$ cat src/rtl/sdram_tester_pkg.sv
// Shared types for the SDRAM tester: FSM state encoding and data pattern modes.
package sdram_tester_pkg;

  typedef enum logic [2:0] {
    ST_IDLE,
    ST_WREQ,
    ST_WGAP,
    ST_RREQ,
    ST_RGAP,
    ST_FIN
  } state_t;

  typedef enum logic [1:0] {
    PAT_CONST = 2'd0,
    PAT_ADDR  = 2'd1,
    PAT_INC   = 2'd2,
    PAT_WALK  = 2'd3
  } pat_mode_t;

endpackage

$ cat src/rtl/sdram_pattern_gen.sv
// Combinational test-pattern generator; one instance feeds both write data and read compare.
module sdram_pattern_gen
  import sdram_tester_pkg::*;
#(
  parameter int DATA_W = 32,
  parameter int ADDR_W = 24
) (
  input  pat_mode_t          mode,
  input  logic [DATA_W-1:0]  seed,
  input  logic [ADDR_W:0]    index,
  input  logic [ADDR_W-1:0]  addr,
  output logic [DATA_W-1:0]  data
);

  localparam int ROT_W = $clog2(DATA_W) + 1;

  logic [ROT_W-1:0] rot;

  always_comb begin
    rot  = ROT_W'(index % DATA_W);
    data = '0;
    case (mode)
      PAT_CONST: data = seed;
      PAT_ADDR:  data = DATA_W'(addr);
      PAT_INC:   data = seed + DATA_W'(index);
      // a right shift by the full width yields zero, so rot==0 degenerates to seed
      PAT_WALK:  data = (seed << rot) | (seed >> (DATA_W - rot));
      default:   data = '0;
    endcase
  end

endmodule

$ cat src/rtl/sdram_tester.sv
// Memory tester: writes a pattern over a word range, reads it back, counts mismatches,
// and aborts through a per-request watchdog if the controller stops responding.
module sdram_tester
  import sdram_tester_pkg::*;
#(
  parameter int DATA_W  = 32,
  parameter int ADDR_W  = 24,
  parameter int ERR_W   = 16,
  parameter int TIMEOUT = 1024
) (
  input  logic              clk,
  input  logic              rst,
  input  logic              start,
  input  logic [1:0]        mode,
  input  logic [ADDR_W-1:0] base_addr,
  input  logic [ADDR_W:0]   count,
  input  logic [DATA_W-1:0] seed,
  output logic              busy,
  output logic              done,
  output logic              pass,
  output logic              timeout,
  output logic [ERR_W-1:0]  err_count,
  output logic [ADDR_W-1:0] first_err_addr,
  output logic [DATA_W-1:0] first_err_exp,
  output logic [DATA_W-1:0] first_err_act,
  output logic              mem_enable,
  output logic              mem_write,
  output logic [ADDR_W-1:0] mem_addr,
  output logic [DATA_W-1:0] mem_wdata,
  input  logic [DATA_W-1:0] mem_rdata,
  input  logic              mem_ready
);

  localparam int WD_W = $clog2(TIMEOUT + 1);

  state_t            state;
  pat_mode_t         mode_r;
  logic [DATA_W-1:0] seed_r;
  logic [DATA_W-1:0] pat;
  logic [ADDR_W-1:0] base_r;
  logic [ADDR_W-1:0] addr_r;
  logic [ADDR_W:0]   count_r;
  logic [ADDR_W:0]   idx;
  logic [WD_W-1:0]   wdog;
  logic              last_idx;

  sdram_pattern_gen #(.DATA_W(DATA_W), .ADDR_W(ADDR_W)) u_pat (
    .mode  (mode_r),
    .seed  (seed_r),
    .index (idx),
    .addr  (addr_r),
    .data  (pat)
  );

  // addr_r tracks base+idx incrementally so the address needs no adder on the output
  assign mem_addr  = addr_r;
  assign mem_wdata = mem_write ? pat : '0;
  assign last_idx  = (idx == count_r - 1'b1);

  always_ff @(posedge clk) begin
    if (rst) begin
      state          <= ST_IDLE;
      mode_r         <= PAT_CONST;
      seed_r         <= '0;
      base_r         <= '0;
      addr_r         <= '0;
      count_r        <= '0;
      idx            <= '0;
      wdog           <= '0;
      busy           <= 1'b0;
      done           <= 1'b0;
      pass           <= 1'b0;
      timeout        <= 1'b0;
      err_count      <= '0;
      first_err_addr <= '0;
      first_err_exp  <= '0;
      first_err_act  <= '0;
      mem_enable     <= 1'b0;
      mem_write      <= 1'b0;
    end else begin
      done <= 1'b0;
      unique case (state)
        ST_IDLE: if (start) begin
          mode_r         <= pat_mode_t'(mode);
          seed_r         <= seed;
          base_r         <= base_addr;
          addr_r         <= base_addr;
          count_r        <= count;
          idx            <= '0;
          wdog           <= '0;
          busy           <= 1'b1;
          pass           <= 1'b0;
          timeout        <= 1'b0;
          err_count      <= '0;
          first_err_addr <= '0;
          first_err_exp  <= '0;
          first_err_act  <= '0;
          if (count == '0) begin
            pass  <= 1'b1;
            done  <= 1'b1;
            state <= ST_FIN;
          end else begin
            mem_enable <= 1'b1;
            mem_write  <= 1'b1;
            state      <= ST_WREQ;
          end
        end
        ST_WREQ, ST_RREQ: begin
          if (mem_ready) begin
            mem_enable <= 1'b0;
            if (state == ST_WREQ) begin
              state <= ST_WGAP;
            end else begin
              state <= ST_RGAP;
              if (mem_rdata != pat) begin
                if (err_count != '1) err_count <= err_count + 1'b1;
                if (err_count == '0) begin
                  first_err_addr <= addr_r;
                  first_err_exp  <= pat;
                  first_err_act  <= mem_rdata;
                end
              end
            end
          end else if (wdog == WD_W'(TIMEOUT - 1)) begin
            mem_enable <= 1'b0;
            mem_write  <= 1'b0;
            timeout    <= 1'b1;
            pass       <= 1'b0;
            done       <= 1'b1;
            state      <= ST_FIN;
          end else begin
            wdog <= wdog + 1'b1;
          end
        end
        ST_WGAP: begin
          wdog       <= '0;
          mem_enable <= 1'b1;
          if (last_idx) begin
            idx       <= '0;
            addr_r    <= base_r;
            mem_write <= 1'b0;
            state     <= ST_RREQ;
          end else begin
            idx    <= idx + 1'b1;
            addr_r <= addr_r + 1'b1;
            state  <= ST_WREQ;
          end
        end
        ST_RGAP: begin
          wdog <= '0;
          if (last_idx) begin
            pass  <= (err_count == '0);
            done  <= 1'b1;
            state <= ST_FIN;
          end else begin
            idx        <= idx + 1'b1;
            addr_r     <= addr_r + 1'b1;
            mem_enable <= 1'b1;
            state      <= ST_RREQ;
          end
        end
        ST_FIN: begin
          busy  <= 1'b0;
          state <= ST_IDLE;
        end
        default: state <= ST_IDLE;
      endcase
    end
  end

endmodule

$ cat config.mk
export PLATFORM = ihp-sg13g2
export DESIGN_NAME = sdram_tester
export DESIGN_NICKNAME = d
export VERILOG_FILES = /design/src/rtl/sdram_tester_pkg.sv /design/src/rtl/sdram_pattern_gen.sv /design/src/rtl/sdram_tester.sv
export SDC_FILE = /design/constraint.sdc
export NUM_CORES = 1
export LEC_CHECK = 0
export ABC_AREA = 1
export BUFFER_PORTS_ARGS = -buffer_cell sg13g2_buf_2
export CORE_UTILIZATION = 50
export CTS_BUF_LIST = sg13g2_buf_8
export DETAILED_ROUTE_END_ITERATION = 16
export PLACE_DENSITY = 0.71
export REMOVE_ABC_BUFFERS = 1
export SETUP_SLACK_MARGIN = 0.2
export SLEW_MARGIN = 20
export SYNTH_ARGS = -nofsm -noshare
export SYNTH_HDL_FRONTEND = slang
export SYNTH_SLANG_ARGS = --single-unit
$ cat constraint.sdc
create_clock -name clk -period 5.15 [get_ports clk]
set_input_delay 1.03 -clock clk [delete_from_list [all_inputs] [get_ports clk]]
set_output_delay 1.03 -clock clk [all_outputs]
set_load 0.02 [all_outputs]
==> results of run 1 <==
==> cell type report <==
type | instances | share of cell area
Sequential cell | 256 | 0.304
Clock buffer | 50 | 0.0286
Inverter | 306 | 0.0409
Timing Repair Buffer | 569 | 0.114
Multi-Input combinational cell | 2109 | 0.466
Clock inverter | 3 | 0.000484
Tie cell | 256 | 0.0451
==> metal layers <==
metal / track usage / vias up / share of wire
Metal5: 0 / - / 0.0032
Metal4: 0.0170 / 50 / 0.088
Metal3: 0.226 / 1064 / 0.45
Metal2: 0.321 / 9941 / 0.46
Metal1: - / 10737 / -
==> worst max path at each step <==
stage	endpoint	start	slack (ns)	cells after the start
finish	mem_wdata[31]	idx[0]	0.47	32
CTS	mem_wdata[31]	idx[0]	0.25	32
detailed placement	err_count[2]	idx[1]	0.49	40
floorplan	first_err_act[0]	start	-4.90	7
global placement	first_err_act[12]	idx[1]	0.64	40
global route	mem_wdata[31]	idx[0]	0.10	32
==> power groups by stage <==
stage | combinational [mW] | sequential (mW) | clock (mW)
6_report | 3.03 | 3.46 | 1.28
5_1_grt | 3.29 | 3.49 | 1.36
4_1_cts | 2.94 | 3.46 | 1.29
3_5_place_dp | 2.93 | 3.49 | 0
3_3_place_gp | 2.88 | 3.48 | 0
2_1_floorplan | 1.90 | 3.53 | 0
==> state kept, by name (all words and copies together), names as in the netlist, 11 cells and up <==
signal,flops
wdog,11
first_err_exp,32
mem_addr,24
err_count,16
idx,25
base_r,24
count_r,25
seed_r,32
first_err_addr,24
first_err_act,32
==> cell families after synthesis <==
logic type / after synthesis
AND/OR/NAND/NOR: 1418
multiplexers: 16
other: 1
XOR/XNOR: 66
buffers and inverters: 578
flip-flops: 256
AO/OA/AOI/OAI: 609
==> timing repair <==
item / in CTS / in global routing
pin swaps: 0 / 5
hold buffers: 0 / 0
setup endpoints to repair: 1 / 85
setup buffers: 0 / 16
gates resized for setup: 1 / 17
==> critical path, delay by kind of cell, from the launching register on <==
kind            cells  cell delay (ns)
simple gates       27             2.64
buf+inv             3             0.27
flops               1             0.24
compound gates      2             0.19
==> per-stage QoR <==
step / hold slack, ns / worst slack, ns / cell area [um^2]
after global routing: 0.306 / 0.104 / 41200
after floorplan: 0.253 / -4.90 / 35300
after detailed placement: 0.275 / 0.487 / 39800
final: 0.290 / 0.466 / 41200
after global placement: 0.269 / 0.642 / 39800
after CTS: 0.286 / 0.246 / 41000
==> layout by cell type, fill, tap and decap left out, drive strengths merged <==
cell	instances
a21o	5
a21oi	308
a221oi	55
a22oi	20
and2	25
and3	4
buf	619
dfrbpq	256
inv	309
mux2	16
nand2	650
nand2b	121
nand3	114
nand3b	12
nand4	112
nor2	190
nor2b	113
nor3	67
nor4	10
o21ai	221
tiehi	256
xnor2	57
xor2	9
==> metrics.cfg, run 1 <==
[power_and_ir_drop]
p_sw_mw = 2.73
finalPower_mw = 7.77
power_density_mw_per_mm2 = 189
ir_drop_v = 0.00656
switching_share = 0.352
comb_power_share = 0.390
clockPowerShare = 0.165
p_int_mw = 5.03
power_frac_seq = 0.445
leakagePower_nw = 2010

[critical_path]
crit_fanout = 8
regToRegStartpoint = idx[0]
required_ns = 4.12
crit_top_cell = nand2_2
worst_path_max_delay_cell = dfrbpq_1
start_kind = flop
rrSetupSlack_ns = 0.52
slowest_delay_ns = 0.24
endpoint_kind = output port
critical_path_arrival_ns = 3.65
criticalPathCategory = flop to output port
r2r_cells = 36
r2r_end = first_err_addr[10]

[global_route]
grt_pass1_wl_mm = 149
antenna_found_initial = 0
grt_pass1_vias = 21085
grt_overflow_total = 0
grt_max_degree = 9
grt_use_total = 0.138

[clock_network]
clk_latency_ns = 0.31
clk_path_buf_depth = 3
numCtsBuffers = 42
htreeDepth = 3
cts_root_buf = buf_8
cts_tree = done
cts.sinks = 256
clk_pin_slew_ns = 0.04

[die]
core_area_mm2 = 0.0709
fp.dieH_um = 303
n_tap_cell = 0
dieArea_mm2 = 0.0920
io_pins = 285
dieWidth_um = 303
num_rows = 70
initial_core_util = 0.508

[timing]
worstMarginPinSlew_ns = 0.542
period_minus_slack_ns = 4.68
max_freq_mhz = 213
finalHoldViolCount = 0
drv_slew = 0
fin_setup_tns_ns = 0
drv_fanout = 0
skew_ns = 0.0165
slew_headroom = 0.784
fin_crit_sh = 0.910
setup_violations = 0
rsz0062_at_grt = yes

[flow_run]
maxCapViolCount = 0

[placement]
dp.cells = 3480
port_buffers = 284
dp_hpwl_mm = 84.8
gp_congestion = 0.600

[logic_synthesis]
synth.distinct_cells = 36
yosys-top-cells-area = dfrbpq_1 (35%), nand2_1 (12%), a21oi_1 (7.7%)
synth_top_cell_area_share = 0.348
synth_warnings = 1
yosysMostFrequentCell = nand2_1
yosysSeqAreaShare = 0.348
synth_compound_area_frac = 0.163
synthTopCellsByCount = nand2_1 (609), a21oi_1 (307), inv_1 (301)
ys_ff_latch = 256
yosys.area.top_type = dfrbpq_1
synth_comb_area_leader = simple AND/OR/NAND/NOR gates
synthCells = 2944
yosys.area_share.simple = 0.335
synth_mux_area_frac = 0.00807
netlist_area_mm2 = 0.0360
syn-mean-instance-area_um2 = 12.2
ys.flop_type = dfrbpq_1
synth-xor-area-share = 0.0266

[routing]
wirelength_mm = 101
metal4_length_mm = 8.89
wirelength_metal2_mm = 46.2
via_count = 21792
vias_per_cell = 6.14
route.detailed.drc = 0
wire_per_inst_um = 28.4
dr_wl_metal3_mm = 45.3
ant_nets = 0
drt_iter0_drc = 1885
dr.pass1.iters = 5

[final_layout]
seqCellArea_mm2 = 0.0125
n_antenna_cell = 0
multi_input_area_mm2 = 0.0192
fin_util = 0.581
layout-drive-gt1-share = 0.130
fin_cells = 3549
nFillCells = 4164
syn2layout_area_growth_pct = 14.5
fin_nets = 3659

[min_path]
min_path_cells = 2
hp-start = wdog[10]
min_path_type = flop to flop
holdPathEnd = wdog[10]

[status]
outcome = completed

No activity file was read; power rests on OpenSTA's default activity.
==> run 2: changes to the inputs <==
--- a/config.mk
+++ b/config.mk
@@ -7,10 +7,11 @@
 export LEC_CHECK = 0
 export ABC_AREA = 1
 export BUFFER_PORTS_ARGS = -buffer_cell sg13g2_buf_2
+export CORE_MARGIN = 22
 export CORE_UTILIZATION = 50
 export CTS_BUF_LIST = sg13g2_buf_8
 export DETAILED_ROUTE_END_ITERATION = 16
-export PLACE_DENSITY = 0.71
+export PLACE_DENSITY = 0.73
 export REMOVE_ABC_BUFFERS = 1
 export SETUP_SLACK_MARGIN = 0.2
 export SLEW_MARGIN = 20
==> run 2 against run 1 <==
  * Clock power hardly changed
  * Wire length is 0.43% higher
  * Clock skew is 0.0031 ns higher
  * Non-clock buffer count is 15 lower
  * Power is 0.33% lower
  * Final cell count is 0.45% lower
  * Critical endpoint unchanged
  * Largest cell class unchanged
==> metrics.cfg, run 2 (synthesis gave the netlist of run 1 again) <==
[placement]
place_ws_ns = 0.504
port_buffers = 284
placed_cell_area_mm2 = 0.0397
gp_congestion = 0.662
dp.cells = 3473
dp_hpwl_mm = 85.1

[timing]
hold_slack_ns = 0.281
period_minus_slack_ns = 4.72
drv_fanout = 0
slew_headroom = 0.733
setup_violations = 0
worstMarginPinSlew_ns = 0.670
fin_setup_tns_ns = 0
setup_ws_ns = 0.432
skew_ns = 0.0196
rsz0062_at_grt = yes
drv_slew = 0
max_freq_mhz = 212
finalHoldViolCount = 0
fin_crit_sh = 0.916

[global_route]
gr-usage-metal2 = 0.303
antenna_found_initial = 0
grt_max_degree = 9
top_usage_layer = Metal2
global_route.usage.metal4 = 0.0144
grt_use_total = 0.132
gr-usage-metal3 = 0.218
grt_overflow_total = 0
grt_pass1_vias = 21083
grt_pass1_wl_mm = 149

[clock_network]
cts_root_buf = buf_8
clk_latency_ns = 0.31
cts_tree = done
cts.sinks = 256
htreeDepth = 3
clk_pin_slew_ns = 0.04
numCtsBuffers = 42
clk_path_buf_depth = 3

[critical_path]
endpoint_kind = output port
crit_fanout = 7
worst_path_max_delay_cell = dfrbpq_1
slowest_delay_ns = 0.20
required_ns = 4.12
critical_path_arrival_ns = 3.69
start_kind = flop
crit_top_cell = nand2_2
criticalPathCategory = flop to output port

[final_layout]
layout_common_cells = nand2_1 (609), a21oi_1 (304), inv_1 (300), buf_2 (290), buf_1 (262)
reg_top3 = first_err_act x32, first_err_exp x32, seed_r x32
fin_nets = 3644
postLayoutCellArea_mm2 = 0.0410
layout-drive-gt1-share = 0.131
fin_util = 0.579
fin_cells = 3533
n_antenna_cell = 0
nFillCells = 4225
syn2layout_area_growth_pct = 14.0
final_common_cell = nand2_1

[routing]
ant_nets = 0
drt_iter0_drc = 1650
via_count = 21711
wire_per_inst_um = 28.6
route.detailed.drc = 0
dr.pass1.iters = 5
vias_per_cell = 6.15
wirelength_mm = 101

[die]
n_tap_cell = 0
dieArea_mm2 = 0.0975
io_pins = 285
fp.dieH_um = 312
core_area_mm2 = 0.0709
num_rows = 70
initial_core_util = 0.508
dieWidth_um = 312

[power_and_ir_drop]
leakagePower_nw = 2010
ir_drop_v = 0.00819
power_density_mw_per_mm2 = 189
finalPower_mw = 7.74

[status]
outcome = completed

[min_path]
min_path_type = flop to flop

[flow_run]
maxCapViolCount = 0

-- run 2: cell count changes in the layout (fill, tap and decap cells not counted) --
cell / delta
buf_1: -16
buf_8: -4
buf_2: +2
buf_4: +2
dfrbpq_1: -1
dfrbpq_2: +1
nand2_1: +1
nand2_2: -1
nor2_1: +1
nor2_2: -1
-- run 2: worst max-delay path: cells and delay by family (launching register included) --
family / cells / cell delay, ns
compound gates: 2 / 0.17
buf+inv: 3 / 0.34
flops: 1 / 0.20
simple gates: 27 / 2.67
-- run 2: path summary, 6_finish.rpt --
path                                       to      from  cells after the start  slack [ns]
worst max-delay path            mem_wdata[31]    idx[1]                     32        0.43
worst min-delay path                 wdog[10]  wdog[10]                      2        0.28
worst max register to register  err_count[10]    idx[1]                     40        0.54
worst min register to register       wdog[10]  wdog[10]                      2        0.28
-- run 2: report_power, final --
part / switching (mW) / total (mW) / internal (mW)
Sequential: 0.259 / 3.46 / 3.20
Clock: 0.558 / 1.26 / 0.704
Combinational: 1.91 / 3.02 / 1.11
Total: 2.73 / 7.74 / 5.01
-- run 2: routing by layer --
| layer | vias to the layer above | wire length [um] |
|---|---|---|
| Metal1 | 10703 | - |
| Metal2 | 9862 | 45100 |
| Metal3 | 1096 | 46200 |
| Metal4 | 50 | 9260 |
| Metal5 | - | 544 |
-- run 2: area by class of cell --
class	instances	area, um^2	share of cell area
Clock buffer	49	1160	0.0282
Inverter	306	1680	0.0410
Sequential cell	256	12500	0.306
Tie cell	256	1860	0.0453
Clock inverter	3	23.6	0.000575
Timing Repair Buffer	554	4560	0.111
Multi-Input combinational cell	2109	19200	0.468
-- run 2: what timing repair did --
item | CTS | global route
hold endpoints to repair | 0 | 0
hold buffers | 0 | 0
setup buffers | 0 | 8
endpoints found under the setup margin | 0 | 87
gates resized for setup | 0 | 15
==> run 3: changes to the inputs <==
--- a/config.mk
+++ b/config.mk
@@ -8,10 +8,10 @@
 export ABC_AREA = 1
 export BUFFER_PORTS_ARGS = -buffer_cell sg13g2_buf_2
 export CORE_MARGIN = 22
-export CORE_UTILIZATION = 50
+export CORE_UTILIZATION = 35
 export CTS_BUF_LIST = sg13g2_buf_8
 export DETAILED_ROUTE_END_ITERATION = 16
-export PLACE_DENSITY = 0.73
+export PLACE_DENSITY = 0.55
 export REMOVE_ABC_BUFFERS = 1
 export SETUP_SLACK_MARGIN = 0.2
 export SLEW_MARGIN = 20
==> run 3 against run 2 <==
  * Final cell count is 0.54% higher
  * Cell area is 0.58% higher
  * Clock power is 6% higher
  * Hold slack worse by 0.0054 ns
  * Sequential power hardly changed
  * First-iteration DRC count is 16% lower
  * Core utilization is 17 points lower
  * Critical path depth is 2 higher
  * Wire length is 6.8% higher
  * Sequential cell count stayed put
  * Worst setup slack better by 0.095 ns
==> metrics.cfg, run 3 (synthesis gave the netlist of run 1 again) <==
[placement]
port_buffers = 284
dp_hpwl_mm = 91.1
placed_cell_area_mm2 = 0.0399
gp_congestion = 0.561

[critical_path]
required_ns = 4.12
endpoint_kind = output port
slowest_delay_ns = 0.19
critical_path_arrival_ns = 3.59
crit_top_cell = nand2_2
crit_fanout = 8
start_kind = flop
criticalPathCategory = flop to output port
worst_path_max_delay_cell = dfrbpq_1
r2r_cells = 41

[routing]
drt_iter0_drc = 1378
via_count = 20903
dr_wl_metal3_mm = 52.8
route.detailed.drc = 0
wirelength_metal2_mm = 50.0
ant_nets = 0
vias_per_cell = 5.88
metal4_length_mm = 5.09
dr.pass1.iters = 5
wire_per_inst_um = 30.4
wirelength_mm = 108

[power_and_ir_drop]
power_frac_seq = 0.442
p_int_mw = 5.07
power_density_mw_per_mm2 = 190
ir_drop_v = 0.00697
finalPower_mw = 7.83
comb_power_share = 0.388
switching_share = 0.352
clockPowerShare = 0.170
p_sw_mw = 2.76
leakagePower_nw = 3870

[status]
outcome = completed

[global_route]
antenna_found_initial = 0
grt_pass1_wl_mm = 155
grt_max_degree = 9
grt_overflow_total = 0
grt_pass1_vias = 20854
grt_use_total = 0.103

[clock_network]
htreeDepth = 3
clk_pin_slew_ns = 0.04
clk_path_buf_depth = 3
clk_latency_ns = 0.31
cts_tree = done
cts.sinks = 256
numCtsBuffers = 43
holdBufCountCts = 0
cts_root_buf = buf_8

[timing]
setup_violations = 0
skew_ns = 0.0104
finalHoldViolCount = 0
drv_fanout = 0
max_freq_mhz = 216
fin_crit_sh = 0.898
worstMarginPinSlew_ns = 0.620
drv_slew = 0
rsz0062_at_grt = yes
period_minus_slack_ns = 4.62
slew_headroom = 0.753

[die]
io_pins = 285
dieArea_mm2 = 0.133
num_rows = 84
dieWidth_um = 365
fp.dieH_um = 365
n_tap_cell = 0
initial_core_util = 0.354
core_area_mm2 = 0.102

[min_path]
min_path_cells = 2
min_path_type = flop to flop

[final_layout]
postLayoutCellArea_mm2 = 0.0413
reg_top3 = first_err_act x32, first_err_exp x32, seed_r x32
n_antenna_cell = 0
fin_nets = 3660
layout_common_cells = nand2_1 (609), inv_1 (302), a21oi_1 (302), buf_2 (293), buf_1 (269)
syn2layout_area_growth_pct = 14.7
layout-drive-gt1-share = 0.133
final_common_cell = nand2_1

[flow_run]
maxCapViolCount = 0

run 3: path summary, 6_finish.rpt:
check / from / slack, ns / end
worst min register to register: wdog[10] / 0.28 / wdog[10]
worst max-delay path: idx[1] / 0.53 / mem_wdata[31]
worst min-delay path: wdog[10] / 0.28 / wdog[10]
worst max register to register: idx[0] / 0.59 / first_err_exp[27]
run 3: power by group through the flow:
stage                     Sequential, mW  Clock [mW]  Combinational, mW
after floorplan                     3.53           0               1.90
after global placement              3.49           0               3.00
after detailed placement            3.49           0               2.99
after CTS                           3.47        1.35               3.01
after global routing                3.50        1.43               3.34
final                               3.46        1.33               3.04
run 3: worst max-delay path, delay by kind of cell, from the launching register on:
kind	cells	cell delay, ns
buf+inv	5	0.56
flops	1	0.19
simple gates	27	2.37
compound gates	2	0.15
run 3: timing repair:
item,in CTS,in global routing
setup buffers,2,11
setup endpoints to repair,5,86
hold endpoints to repair,0,0
pin swaps,0,4
resized for setup,1,12
run 3: through the flow:
stage | utilization | hold WS [ns] | setup TNS [ns] | cells | setup slack [ns]
final | 0.406 | 0.275 | 0 | 3552 | 0.527
after global routing | 0.406 | 0.294 | 0 | 3552 | 0.168
after CTS | 0.405 | 0.281 | 0 | 3541 | 0.300
after detailed placement | 0.392 | 0.269 | 0 | 3483 | 0.456
after global placement | 0.392 | 0.266 | 0 | 3483 | 0.492
after floorplan | - | 0.253 | -471.09 | 2927 | -4.90
run 3: cell type report:
type                    instances  area, um^2
clock inverters                 4        27.2
clock buffers                  52        1230
fillers                      6849       60400
tie cells                     256        1860
repair buffers                569        4720
inverters                     306        1680
multi-input cells            2109       19200
flip-flops and latches        256       12500
run 3: layer usage:
| layer | up-vias | global-route usage | part of all wire |
|---|---|---|---|
| Metal5 | - | 0.000179 | 0.0017 |
| Metal4 | 20 | 0.00431 | 0.047 |
| Metal3 | 597 | 0.183 | 0.49 |
| Metal2 | 9536 | 0.230 | 0.46 |
| Metal1 | 10750 | - | - |
